===== config.mk =====
export PLATFORM = ihp-sg13g2
export DESIGN_NAME = march_bist
export DESIGN_NICKNAME = d
export VERILOG_FILES = /design/src/rtl/march_bist.sv
export SDC_FILE = /design/constraint.sdc
export NUM_CORES = 1
export LEC_CHECK = 0
export BUFFER_PORTS_ARGS = -buffer_cell sg13g2_buf_2
export CAP_MARGIN = 20
export CORE_MARGIN = 35
export CORE_UTILIZATION = 55
export CTS_CLUSTER_SIZE = 8
export DETAILED_ROUTE_END_ITERATION = 10
export GPL_TIMING_DRIVEN = 0
export PLACE_DENSITY = 0.91
export REMOVE_ABC_BUFFERS = 1
export SYNTH_ARGS = -nofsm -noshare
export SYNTH_HDL_FRONTEND = slang
export SYNTH_SLANG_ARGS = --single-unit

===== constraint.sdc =====
create_clock -name clk -period 1.4 [get_ports clk]
set_input_delay 0.28 -clock clk [delete_from_list [all_inputs] [get_ports clk]]
set_output_delay 0.28 -clock clk [all_outputs]
set_load 0.02 [all_outputs]

===== src/rtl/march_bist.sv =====
// march_bist: March C- built-in self-test controller for one single-port
// synchronous RAM (read data returned one cycle after mem_re).
//
// Sequence: M0 up(w D0), M1 up(r D0,w D1), M2 up(r D1,w D0),
//           M3 down(r D0,w D1), M4 down(r D1,w D0), M5 down(r D0),
//           then one DRAIN cycle for the final compare, then DONE.
//
// Ports:
//   clk, reset       clock, synchronous active-high reset
//   start            begin a test (accepted in IDLE or DONE only)
//   mem_addr/wdata   registered RAM address / write data
//   mem_we/mem_re    registered RAM write / read enables
//   mem_rdata        RAM read data, valid the cycle after mem_re
//   busy             op cycles through the drain cycle
//   done, pass       test complete / no mismatches seen
//   err_count        saturating mismatch count
//   fail_addr/data   address and read data of the first mismatch
module march_bist #(
  parameter int unsigned ADDR_W = 8,
  parameter int unsigned DATA_W = 8,
  parameter int unsigned ERR_W  = 16
) (
  input  logic              clk,
  input  logic              reset,
  input  logic              start,
  output logic [ADDR_W-1:0] mem_addr,
  output logic [DATA_W-1:0] mem_wdata,
  output logic              mem_we,
  output logic              mem_re,
  input  logic [DATA_W-1:0] mem_rdata,
  output logic              busy,
  output logic              done,
  output logic              pass,
  output logic [ERR_W-1:0]  err_count,
  output logic [ADDR_W-1:0] fail_addr,
  output logic [DATA_W-1:0] fail_data
);

  typedef enum logic [3:0] {IDLE, M0, M1, M2, M3, M4, M5, DRAIN, DONE} state_t;

  function automatic logic [DATA_W-1:0] pat_d0();
    logic [DATA_W-1:0] p;
    for (int unsigned i = 0; i < DATA_W; i++) p[i] = ((i % 2) == 0);
    return p;
  endfunction

  localparam logic [DATA_W-1:0] D0       = pat_d0();
  localparam logic [DATA_W-1:0] D1       = ~D0;
  localparam logic [ADDR_W-1:0] ADDR_MAX = '1;

  state_t            state, state_n;
  logic [ADDR_W-1:0] addr, addr_n;
  logic              phase, phase_n;   // 0: read half, 1: write half
  logic              we_n, re_n;
  logic [DATA_W-1:0] wdata_n, exp_n;

  // Expected data travels with the read op, then one more stage to line
  // up with mem_rdata.
  logic [DATA_W-1:0] rd_exp;
  logic              cmp_valid;
  logic [DATA_W-1:0] cmp_data;
  logic [ADDR_W-1:0] cmp_addr;
  logic              mismatch;
  logic              start_hit;

  assign mem_addr  = addr;
  assign mismatch  = cmp_valid && (mem_rdata != cmp_data);
  assign start_hit = start && ((state == IDLE) || (state == DONE));

  // State register plus datapath registers
  always_ff @(posedge clk) begin
    if (reset) begin
      state     <= IDLE;
      addr      <= '0;
      phase     <= 1'b0;
      mem_we    <= 1'b0;
      mem_re    <= 1'b0;
      mem_wdata <= '0;
      rd_exp    <= '0;
      cmp_valid <= 1'b0;
      cmp_data  <= '0;
      cmp_addr  <= '0;
      busy      <= 1'b0;
      done      <= 1'b0;
      pass      <= 1'b0;
      err_count <= '0;
      fail_addr <= '0;
      fail_data <= '0;
    end else begin
      state     <= state_n;
      addr      <= addr_n;
      phase     <= phase_n;
      mem_we    <= we_n;
      mem_re    <= re_n;
      mem_wdata <= wdata_n;
      rd_exp    <= exp_n;
      cmp_valid <= mem_re;
      cmp_data  <= rd_exp;
      cmp_addr  <= addr;
      busy      <= (state_n != IDLE) && (state_n != DONE);
      done      <= (state_n == DONE);
      if (start_hit) begin
        pass      <= 1'b0;
        err_count <= '0;
        fail_addr <= '0;
        fail_data <= '0;
      end else if (mismatch) begin
        if (err_count != '1) err_count <= err_count + 1'b1;
        if (err_count == '0) begin
          fail_addr <= cmp_addr;
          fail_data <= mem_rdata;
        end
      end
      // The last M5 read is still being compared during DRAIN, so fold it in.
      if (state == DRAIN) pass <= (err_count == '0) && !mismatch;
    end
  end

  // Next-state / address sequencing
  always_comb begin
    state_n = state;
    addr_n  = addr;
    phase_n = phase;
    unique case (state)
      IDLE, DONE: begin
        if (start) begin
          state_n = M0;
          addr_n  = '0;
          phase_n = 1'b0;
        end
      end
      M0: begin
        if (addr == ADDR_MAX) begin
          state_n = M1;
          addr_n  = '0;
        end else begin
          addr_n = addr + 1'b1;
        end
      end
      M1, M2: begin
        phase_n = ~phase;
        if (phase) begin
          if (addr == ADDR_MAX) begin
            state_n = (state == M1) ? M2 : M3;
            addr_n  = (state == M1) ? '0 : ADDR_MAX;
          end else begin
            addr_n = addr + 1'b1;
          end
        end
      end
      M3, M4: begin
        phase_n = ~phase;
        if (phase) begin
          if (addr == '0) begin
            state_n = (state == M3) ? M4 : M5;
            addr_n  = ADDR_MAX;
          end else begin
            addr_n = addr - 1'b1;
          end
        end
      end
      M5: begin
        if (addr == '0) state_n = DRAIN;
        else            addr_n  = addr - 1'b1;
      end
      DRAIN:   state_n = DONE;
      default: state_n = IDLE;
    endcase
  end

  // Op decode for the cycle being entered (registered onto mem_* above)
  always_comb begin
    we_n    = 1'b0;
    re_n    = 1'b0;
    wdata_n = '0;
    exp_n   = '0;
    unique case (state_n)
      M0: begin we_n = 1'b1; wdata_n = D0; end
      M1: if (phase_n) begin we_n = 1'b1; wdata_n = D1; end
          else         begin re_n = 1'b1; exp_n   = D0; end
      M2: if (phase_n) begin we_n = 1'b1; wdata_n = D0; end
          else         begin re_n = 1'b1; exp_n   = D1; end
      M3: if (phase_n) begin we_n = 1'b1; wdata_n = D1; end
          else         begin re_n = 1'b1; exp_n   = D0; end
      M4: if (phase_n) begin we_n = 1'b1; wdata_n = D0; end
          else         begin re_n = 1'b1; exp_n   = D1; end
      M5: begin re_n = 1'b1; exp_n = D0; end
      default: ;
    endcase
  end

endmodule


Yosys cells after proc, flatten, opt, wreduce, memory -nomap -nowiden
Index checks and enable logic that the tools add are counted.
- flip-flop bits (word level): 83
- input bits: 11
- word-level logic and storage cells: 99
- $add $sub $neg: 3
- eq/ne operators: 23
- muxes and demuxes: 33
- bitwise gates (word level): 1
- reduce and logical (&&, ||, !) cells: 23
- operator list (operator ; number):
    8-bit two-way mux ; 10
    8-bit case mux with 3 select lines ; 2
    8-bit case mux with 5 select lines ; 1
    4-bit by 3-bit == test with 1-bit output (second input constant) ; 7
    4-bit two-way mux ; 7
    4-bit case mux with 6 select lines ; 1
    16-bit by 1-bit adder with 16-bit output (second input constant) ; 1
    4-bit by 2-bit == test with 1-bit output (second input constant) ; 4
    16-bit zero test ; 1
    16-bit inequality test (second input constant) ; 1
    7-bit two-way mux ; 2
    2-bit OR reduction ; 6
    8-bit by 1-bit adder with 8-bit output (second input constant) ; 1
    4-bit by 1-bit == test with 1-bit output (second input constant) ; 2
    4-bit == test (second input constant) ; 2
    8-bit == test (second input constant) ; 1
    8-bit zero test ; 1
    2-bit inequality test (second input constant) ; 4
    8-bit inequality test ; 1
    4-bit OR reduction ; 2
    8-bit by 1-bit subtractor with 8-bit output (second input constant) ; 1
    1-bit case mux with 2 select lines ; 3
    1-bit two-way mux ; 5
    5-bit AND reduction ; 1
    other kinds (12) ; 16

Longest topological paths before layout
Gate-level depths: netlist of run 1.
- depth after elaboration: 8
- gate-level depth with buffers: 9
- depth with buffers taken out: 6

Worst setup path after synthesis of run 1
OpenSTA, ideal clock, no wires.
- path kind: register to register
- from: register addr[2] (netlist: mem_addr[2])
- to: register addr[2] (netlist: mem_addr[2])
- library setup time: 139 ps
- arrival time: 1134 ps
- required time: 1261 ps
- slack: 127 ps
- cell stages (with the launch flop): 7
- path buffers: 1
- cells stage by stage: dfrbpq_1 buf_16 nor4_2 nand4_1 nand2_2 a221oi_1 a221oi_1
- word-level cells in the longest chain between the ends: 4
- elaborated cells between the ends (all ways): 13
- those cells by class: add/sub: 2; eq/ne: 2; mux: 7; reduce/logical: 2
- ends and longest elaborated chain (what ; line ; source):
    from (decl) ; 52 ; logic [ADDR_W-1:0] addr, addr_n;
    from (signal assigned) ; 91 ; addr <= addr_n;
    8-bit by 1-bit subtractor with 8-bit output (tied with other cells) ; 158, 164 ;
    8-bit two-way mux, on equally long branches ; 154, 143 ;
    8-bit two-way mux, on equally long branches ; 153, 142 ;
    8-bit case mux with 5 select lines ; 124 ; unique case (state)
Parallel ways exist; a longest one is shown, timed or not. The select of a mux whose other input is x is not followed.
A chain may end at the register's enable or synchronous reset.

Final worst setup path of run 1
- from: register addr[5] (netlist: mem_addr[5])
- to: register addr[5] (netlist: mem_addr[5])
Same word-level chain as after synthesis.

==> reports/qor.csv, run 1 <==
metric,value,unit
outcome,finished with violations,
violations,max-fanout violations,
crit_arrival,1.59,ns
clk_path_buf_depth,2,
fmaxAchievable,715,MHz
dpl.hpwl,10300,µm
drive_gt1_frac,0.231,
dieArea,31300,µm²
vias_per_cell,6.20,
detail_route.first_pass.iterations,5,
cts_sinks,64,
drc,0,
power.static_leakage,231,nW
fin_skew,0.00640,ns
synth_seq_cells,64,
drt-total-wl,15300,µm
detail_route.wl_per_cell,26.7,µm
core.rowCount,27,
whs_path_depth,3,
worst-setup-path-type,register to register,
hold_viol_final,0,
die_w,177,µm
end_kind,register,
cts_tree,built,
final_util,0.750,
globalRouteOverflowTotal,0,
setup_tns,0,ns
r2r_end,mem_addr[5]$_SDFFE_PP0P_,
report.final.setup_viol,0,
reg2reg_slack,0.002,ns
hp-start,mem_rdata[4],
num_io_pins,64,
yosys.area_share.simple,0.279,
final_common_cell,buf_2,
rr_worst_depth,8,
grt_max_degree,17,
ant_nets,0,
drt_iter0_drc,281,
crit_required,1.59,ns
synthToLayoutAreaGrowth,29.7,%
muxShareOfSynthArea,0.0147,
crit_start,mem_addr[5]$_SDFFE_PP0P_,
slew_headroom,0.886,
grt_pass1_vias,3069,
initial_utilization,0.578,
cts-hold-fix-buffers,0,
hold_path_class,primary input to register,
ys_warn_count,1,
max_cap_viol_count,0,
dpl.cell_count,523,
syn_avg_cell_area,16.0,µm²
synth-compound-area-share,0.122,
drv_fanout,1,
vias,3548,
synth_comb_area_leader,simple AND/OR/NAND/NOR gates,
netlist_area,6290,µm²
port_buffers,63,
wl_metal3,5810,µm
gp_congestion,0.515,
mostFrequentLayoutCells,"buf_2, tiehi, buf_1",
p_total,0.00418,W
ir_worst_vdd,9.28,mV
cp_max_fo,8,
nets,585,
yosysSeqAreaShare,0.499,
worst_pin_slew,0.285,ns
core_area,10900,µm²
rsz0062_at_grt,true,
synthDistinctLibCells,36,
wl_metal4,1290,µm
die_h,177,µm
fin_crit_sh,0.998,
synth_cells,392,
htree_num_levels,4,
grt_pass1_wl,20700,µm
fin_cells,572,
cts_made_buffers,17,
synth_xor_area_frac,0.0277,
synth_flop_cell,dfrbpq_1,
cp-start-kind,register,
nFillCells,446,
report.final.slew_viol_count,0,
grt_use_total,0.0575,
clock_latency,0.33,ns
wl_metal2,8170,µm
min_period,1.40,ns
hold_end,fail_data[4]$_SDFFE_PP0P_,
antenna_found_initial,0,
num_tap_cells,0,
reg2reg_from,mem_addr[5]$_SDFFE_PP0P_,
power_density,512,nW/µm²
hold_ws,0.137,ns
clk_pin_slew,0.03,ns
antenna_cells,0,
cts-root-buf,buf_4,
layer usage:
| layer | GRT usage | part of all wire |
|---|---|---|
| Metal2 | 0.157 | 0.53 |
| Metal5 | 0 | 0.0018 |
| Metal3 | 0.0815 | 0.38 |
| Metal4 | 0 | 0.084 |
final cells by class:
cell class | count | area, µm² | share of cell area
clock buffer | 17 | 392 | 0.0481
inverter | 8 | 43.5 | 0.00534
multi-input combinational | 286 | 2880 | 0.354
timing repair buffer | 133 | 1210 | 0.148
sequential | 64 | 3160 | 0.388
tie | 64 | 464 | 0.0570
state kept, by name, summed over array words and instances (netlist names):
| signal | flops |
|---|---|
| busy | 1 |
| cmp_addr | 8 |
| cmp_data | 2 |
| cmp_valid | 1 |
| done | 1 |
| err_count | 16 |
| fail_addr | 8 |
| fail_data | 8 |
| mem_addr | 8 |
| mem_re | 1 |
| mem_wdata | 2 |
| mem_we | 1 |
| pass | 1 |
| phase | 1 |
| rd_exp | 2 |
| state | 3 |
cell usage after synthesis (all sizes together), types with 3 or more instances:
master | count | area share
buf | 33 | 0.050
mux2 | 3 | 0.0087
nand3 | 14 | 0.020
nand2b | 24 | 0.035
nor2b | 20 | 0.029
a21o | 5 | 0.010
and3 | 5 | 0.010
nand2 | 37 | 0.043
nand4 | 7 | 0.012
o21ai | 19 | 0.027
nor2 | 37 | 0.043
a21oi | 39 | 0.056
a221oi | 7 | 0.016
xor2 | 8 | 0.018
dfrbpq | 64 | 0.50
and4 | 7 | 0.016
a22oi | 7 | 0.012
nor3 | 13 | 0.019
inv | 8 | 0.0069
nor4 | 9 | 0.017
or3 | 3 | 0.0061
xnor2 | 4 | 0.0092
and2 | 11 | 0.016
nand3b | 4 | 0.0081
where the power goes:
part           internal (W)  total, W  switching, W
registers           0.00251   0.00253     0.0000153
clock network      0.000859   0.00137      0.000509
logic              0.000103  0.000280      0.000176
critical path: stages (launching register included):
cell,delay (ns)
dfrbpq_1,0.20
buf_4,0.13
nand4_1,0.15
buf_2,0.13
nor2_2,0.13
and3_2,0.24
buf_1,0.10
o21ai_1,0.08
a21oi_1,0.11
timing repair:
action                                  4_1_cts  5_1_grt
resized for setup                            20       39
endpoints found under the setup margin       33       41
hold endpoints to repair                      0        0
pin swaps                                     6       19
setup buffers                                 9       27
how the worst max path moves through the flow:
stage	to	slack (ns)	depth (start not counted)
after floorplan	err_count[3]$_SDFFE_PP0P_	0.03	6
after global placement	err_count[10]$_SDFFE_PP0P_	-0.35	4
after detailed placement	fail_data[3]$_SDFFE_PP0P_	-0.43	11
after CTS	fail_data[5]$_SDFFE_PP0P_	-0.007	9
after global routing	mem_addr[5]$_SDFFE_PP0P_	-0.07	11
final	mem_addr[5]$_SDFFE_PP0P_	0.002	8
cells by family after synthesis:
| logic type | Yosys count |
|---|---|
| AOI/OAI and AO/OA | 77 |
| xor gates and xnor gates | 12 |
| buffers and inverters | 41 |
| DFF | 64 |
| muxes | 4 |
| other | 1 |
| and+or+nand+nor | 193 |
per-stage QoR:
stage / area (µm²) / setup slack [ns]
6_report: 8150 / 0.00216
5_1_grt: 8150 / -0.0659
4_1_cts: 7820 / -0.00692
3_5_place_dp: 7280 / -0.430
3_3_place_gp: 7000 / -0.350
2_1_floorplan: 6430 / 0.0338
Note: power is estimated with default switching activity, not from simulation.
==> run 2, diff against run 1 <==
Settings changed: CORE_UTILIZATION 55 to 57, HOLD_SLACK_MARGIN set to 0.06, PLACE_DENSITY 0.91 to 0.93.
==> run 2 against run 1 <==
  * The flow finishes with violations (max-fanout violations, negative setup slack)
  * Clock power hardly changed
  * Sequential power hardly changed
  * Register-to-register slack worse by 0.09 ns
  * Clock skew is 0.0023 ns lower
  * Final cell count is 1.0% higher
  * Setup slack worse by 0.092 ns
  * Design area is 0.60% higher
  * Global-route usage is 0.70 points higher
  * Critical path depth stayed put
  * First-iteration DRC count is 8.5% higher
  * Worst hold slack better by 0.0049 ns
  * Critical path type unchanged
==> reports/qor.csv, run 2 (same netlist as run 1, synthesis figures left out) <==
metric,value,unit,change
outcome,finished with violations,,
violations,"max-fanout violations, negative setup slack",,
clk_path_buf_depth,2,,unchanged
grt_max_degree,17,,unchanged
core.rowCount,27,,unchanged
crit_start,mem_addr[2]$_SDFFE_PP0P_,,
detail_route.first_pass.iterations,4,,-1
worst_pin_slew,0.280,ns,-0.00515 ns
vias,3746,,+5.6%
cp_cell_sequence,buf_4 -> nand4_1 -> buf_1 -> nor3_2 -> xor2_1 -> a22oi_1 -> o21ai_1 -> nor2b_2,,
min_period,1.49,ns,+0.0919 ns
num_tap_cells,0,,unchanged
fin_skew,0.00411,ns,-0.00229 ns
rr_worst_depth,8,,unchanged
setup_tns,-0.329,ns,-0.329 ns
largest_reg_flops,16,,unchanged
vias_per_cell,6.48,,+4.5%
hold_end,fail_data[7]$_SDFFE_PP0P_,,
antenna_found_initial,0,,unchanged
hold_viol_final,0,,unchanged
reg2reg_slack,-0.09,ns,-0.09 ns
drc,0,,unchanged
whs_path_depth,3,,unchanged
report.final.slew_viol_count,0,,unchanged
slowest_stage,nand4_1,,
setup_ws,-0.0897,ns,-0.0919 ns
synthToLayoutAreaGrowth,30.5,%,
fin_crit_sh,1.06,,+0.0656
r2r_end,mem_wdata[6]$_SDFF_PP0_,,
drv_fanout,1,,unchanged
report.final.setup_viol,7,,+7
grt_use_total,0.0645,,+0.00699
antenna_cells,0,,unchanged
wl_metal2,8990,µm,+10%
dpl.hpwl,10700,µm,+3.6%
ir_worst_vdd,4.24,mV,-54%
max_cap_viol_count,0,,unchanged
top_register,err_count,,
mostFrequentLayoutCells,"buf_2, tiehi, buf_1",,
cp_max_fo,8,,unchanged
cts-hold-fix-buffers,0,,unchanged
drt-total-wl,17000,µm,+11%
initial_utilization,0.589,,+0.0106
hold_path_class,primary input to register,,
end_kind,register,,
hp-start,mem_rdata[7],,
port_buffers,63,,unchanged
power_density,512,nW/µm²,-0.14%
core_area,10700,µm²,-1.8%
cp-start-kind,register,,
grt_pass1_wl,22700,µm,+9.6%
cts_tree,built,,
die_h,175,µm,-1.1%
clk_pin_slew,0.03,ns,about the same
power.static_leakage,216,nW,-6.7%
drive_gt1_frac,0.244,,+0.0132
die_w,175,µm,-1.1%
final_common_cell,buf_2,,
wl_metal4,1930,µm,+50%
globalRouteOverflowTotal,0,,unchanged
grt_pass1_vias,3244,,+5.7%
crit_arrival,1.70,ns,+0.11 ns
reg2reg_from,mem_addr[2]$_SDFFE_PP0P_,,
slowest_delay,0.20,ns,-0.04 ns
num_io_pins,64,,unchanged
htree_num_levels,4,,unchanged
nets,591,,+1.0%
fmaxAchievable,671,MHz,-6.2%
clock_latency,0.33,ns,about the same
detail_route.wl_per_cell,29.4,µm,+10%
cts_made_buffers,17,,unchanged
rsz0062_at_grt,true,,
cts_sinks,64,,unchanged
worst-setup-path-type,register to register,,
drt_iter0_drc,305,,+8.5%
cts-root-buf,buf_4,,
slew_headroom,0.888,,+0.00205
final_util,0.768,,+0.0183
gp_congestion,0.525,,+1.8%
top_layer_used,Metal5,,
wl_metal3,6070,µm,+4.6%
dieArea,30600,µm²,-2.1%
crit_required,1.61,ns,+0.02 ns
ant_nets,0,,unchanged
-- run 2: cell count changes in the layout (fill, tap and decap cells not counted), sizes merged --
cell,before,now
buf,150,156
-- run 2: stage by stage --
stage	instance area (µm²)	hold WS (ns)	instances	worst slack, ns	total power, W
after floorplan	6430	0.243	422	0.0338	0.00269
after global placement	7000	0.250	485	-0.359	0.00276
after global routing	8200	0.118	578	-0.179	0.00430
after CTS	7840	0.128	554	0.00244	0.00416
final	8200	0.142	578	-0.0897	0.00420
after detailed placement	7280	0.250	523	-0.315	0.00280
-- run 2: worst max-delay path by stage --
stage,slack [ns],cells past startpoint,end
detailed placement,-0.32,10,fail_data[6]$_SDFFE_PP0P_
floorplan,0.03,6,err_count[3]$_SDFFE_PP0P_
CTS,0.002,8,fail_data[0]$_SDFFE_PP0P_
global route,-0.18,8,mem_wdata[6]$_SDFF_PP0_
finish,-0.09,8,mem_wdata[6]$_SDFF_PP0_
global placement,-0.36,4,err_count[10]$_SDFFE_PP0P_
-- run 2: power breakdown --
part	switching, W	internal [W]
Sequential	0.0000180	0.00251
Combinational	0.000183	0.000102
Clock	0.000520	0.000859
-- run 2: repair_timing --
| item | 4_1_cts | 5_1_grt |
|---|---|---|
| setup endpoints to repair | 38 | 41 |
| setup buffers | 16 | 27 |
| gates resized for setup | 18 | 45 |
| pin swaps | 12 | 20 |
-- run 2: critical path: cells and delay by family (launching register included) --
| kind | cells | cell delay (ns) |
|---|---|---|
| and+or+nand+nor | 3 | 0.42 |
| DFF | 1 | 0.19 |
| xor gates and xnor gates | 1 | 0.17 |
| buffers and inverters | 2 | 0.25 |
| AOI/OAI and AO/OA | 2 | 0.34 |
-- run 2: final cells by class --
type	instances	area (µm²)
Clock buffer	17	392
Fill cell	421	2480
Inverter	8	43.5
Multi-Input combinational cell	286	2880
Sequential cell	64	3160
Tie cell	64	464
Timing Repair Buffer	139	1260
-- run 2: metal layers --
metal | up-vias | GRT usage
Metal1 | 1714 | -
Metal2 | 1709 | 0.177
Metal3 | 319 | 0.0858
Metal4 | 4 | 0.00552
Metal5 | - | 0
==> run 3, diff against run 2 <==
Settings changed: ABC_AREA set to 1, CORE_UTILIZATION 57 to 56, CTS_BUF_LIST set to sg13g2_buf_16.
==> run 3 against run 2 <==
  * The flow still finishes with violations (max-fanout violations, negative setup slack)
  * Design area rose by 8.8%
  * Sequential power is essentially flat
  * Area after synthesis fell by 7.6%
  * Sequential share of layout area is 3.2 points lower
  * Register-to-register slack lost 0.26 ns
  * Final cell count increased by 7.3%
  * Total power grew 28%
  * Critical path type unchanged
  * Critical endpoint is now rd_exp[5]$_SDFF_PP0_
==> reports/qor.csv, run 3 <==
metric,value,unit,change
vias,4165,,+11%
num_io_pins,64,,unchanged
antenna_found_initial,0,,unchanged
clk_path_buf_depth,2,,unchanged
nets,633,,+7.1%
cp_max_fo,7,,-1
cts_made_buffers,17,,unchanged
max_cap_viol_count,0,,unchanged
synth_seq_cells,64,,unchanged
fin_cells,620,,+7.3%
vias_per_cell,6.72,,+3.7%
clock_latency,0.21,ns,-0.12 ns
worst_pin_slew,0.263,ns,-0.0174 ns
clk_pin_slew,0.02,ns,about the same
wl_metal2,9940,µm,+11%
power.static_leakage,165,nW,-23%
synth_area_leaders,"dfrbpq_1, nor2_1, a21oi_1, inv_1, nand2_1",,
drive_gt1_frac,0.335,,+0.0915
power_density,601,nW/µm²,+17%
yosysSeqAreaShare,0.540,,+0.0408
cts_tree,built,,
num_tap_cells,0,,unchanged
wl_metal3,7160,µm,+18%
metal3_usage,0.0959,,+0.0101
reg2reg_slack,-0.35,ns,-0.26 ns
worst-setup-path-type,register to register,,
globalRouteOverflowTotal,0,,unchanged
rsz0062_at_grt,true,,
report.final.setup_viol,45,,+38
synth_cells,384,,-2.0%
whs_path_depth,1,,-2
nFillCells,240,,-43%
grt_max_degree,17,,unchanged
port_buffers,63,,unchanged
slew_headroom,0.895,,+0.00694
cts-root-buf,buf_16,,
report.final.slew_viol_count,0,,unchanged
drv_fanout,1,,unchanged
metal2_usage,0.209,,+0.0316
violations,"max-fanout violations, negative setup slack",,
grt_pass1_vias,3343,,+3.1%
fin_skew,0.00984,ns,+0.00572 ns
htree_num_levels,4,,unchanged
top_register,err_count,,
crit_arrival,1.84,ns,+0.14 ns
synth_top_cell_by_area,dfrbpq_1,,
dp_slack,-0.382,ns,-0.0663 ns
endpoint,rd_exp[5]$_SDFF_PP0_,,
synthDistinctLibCells,31,,-14%
gp_congestion,0.520,,-0.82%
detail_route.wl_per_cell,33.3,µm,+13%
grt_use_metal4,0.0110,,+0.00544
cts-hold-fix-buffers,0,,unchanged
dpl.cell_count,510,,-2.5%
ir_worst_vdd,4.29,mV,+1.2%
rr_worst_depth,12,,+4
outcome,finished with violations,,
antenna_cells,0,,unchanged
end_kind,register,,
synth_flop_cell,dfrbpq_1,,
min_period,1.75,ns,+0.263 ns
reg2reg_from,mem_addr[3]$_SDFFE_PP0P_,,
final_util,0.892,,+0.124
setup_tns,-5.90,ns,-5.57 ns
r2r_end,rd_exp[5]$_SDFF_PP0_,,
cp-start-kind,register,,
drt_iter0_drc,551,,+81%
setup_ws,-0.353,ns,-0.263 ns
die_h,172,µm,-1.8%
yosysMostFrequentCell,dfrbpq_1,,
hold_viol_final,0,,unchanged
final_common_cell,buf_1,,
cts_sinks,64,,unchanged
initial_utilization,0.581,,-0.00759
fin_crit_sh,1.25,,+0.188
netlist_area,5810,µm²,-7.6%
synth_commonest_cells,"dfrbpq_1, inv_1, nor2_1",,
largest_reg_flops,16,,unchanged
syn_avg_cell_area,15.1,µm²,-5.6%
synth_top_area_frac,0.540,,+0.0408
core.rowCount,26,,-3.7%
crit_required,1.48,ns,-0.13 ns
grt_use_total,0.0754,,+0.0109
ys_warn_count,1,,unchanged
ant_nets,0,,unchanged
crit_start,mem_addr[3]$_SDFFE_PP0P_,,
mostFrequentLayoutCells,"buf_1, buf_2, tiehi",,
drt-total-wl,20700,µm,+21%
synthToLayoutAreaGrowth,53.6,%,
fmaxAchievable,571,MHz,-15%
dieArea,29500,µm²,-3.6%
die_w,172,µm,-1.8%
hold_path_class,register to register,,
detail_route.first_pass.iterations,5,,+1
wl_metal4,3470,µm,+80%
grt_pass1_wl,24400,µm,+7.7%
busiest_layer,Metal2,,
core_area,10000,µm²,-6.4%
drc,0,,unchanged
dpl.hpwl,10000,µm,-6.1%
hold_ws,0.265,ns,+0.123 ns
run 3: changes by cell type after synthesis, moves of 12 or more:
cell,before,now
inv_1,8,59
nor2b_1,19,5
nor2_1,36,48
nand2b_1,24,2
run 3: where the power goes:
part | switching [W] | internal, W
logic | 0.000237 | 0.000123
registers | 0.0000264 | 0.00254
clock network | 0.000694 | 0.00175
run 3: final cells by class:
cell class                 count  area, µm²  share of cell area
sequential                    64       3160               0.354
multi-input combinational    242       2520               0.282
timing repair buffer         172       1630               0.182
clock buffer                  17        771              0.0864
tie                           64        464              0.0520
inverter                      61        385              0.0431
run 3: how the worst min path moves through the flow:
stage                               startpoint                        end  slack (ns)
after detailed placement  rd_exp[5]$_SDFF_PP0_     cmp_data[5]$_SDFF_PP0_        0.25
after global placement    rd_exp[5]$_SDFF_PP0_     cmp_data[5]$_SDFF_PP0_        0.25
final                     rd_exp[5]$_SDFF_PP0_     cmp_data[5]$_SDFF_PP0_        0.26
after CTS                         mem_rdata[3]  fail_data[3]$_SDFFE_PP0P_        0.24
after floorplan           rd_exp[5]$_SDFF_PP0_     cmp_data[5]$_SDFF_PP0_        0.24
after global routing      rd_exp[5]$_SDFF_PP0_     cmp_data[5]$_SDFF_PP0_        0.27
run 3: critical path: stages (launching register included):
cell and delay (ns):
dfrbpq_1 0.21, inv_4 0.07, nor3_2 0.12, nand3_1 0.19
nor3_2 0.17, inv_1 0.13, a21oi_1 0.17, nand2_1 0.10
nor2_2 0.11, nand2_2 0.08, a21oi_2 0.12, nand2b_2 0.10
inv_1 0.06
run 3: repair_timing:
action | 4_1_cts | 5_1_grt
pin swaps | 36 | 43
setup endpoints to repair | 47 | 45
resized for setup | 73 | 64
setup buffers | 59 | 62
hold endpoints to repair | 0 | 0
run 3: routing by layer:
layer,vias to the layer above,share of wire
Metal1,1725,-
Metal2,1943,0.48
Metal3,481,0.35
Metal4,16,0.17
Metal5,-,0.0044
run 3: per-stage QoR:
stage	area [µm²]	power, W
final	8930	0.00536
after global routing	8930	0.00547
after CTS	8290	0.00525
after detailed placement	6840	0.00283
after global placement	6720	0.00280
after floorplan	6150	0.00273
run 3: cell families after synthesis:
logic type | count (synthesis) | synth area share
AO/OA/AOI/OAI | 81 | 0.136
other | 1 | 0.00125
AND/OR/NAND/NOR | 155 | 0.230
buffers and inverters | 77 | 0.0781
XOR/XNOR | 6 | 0.0150
flip-flops | 64 | 0.540
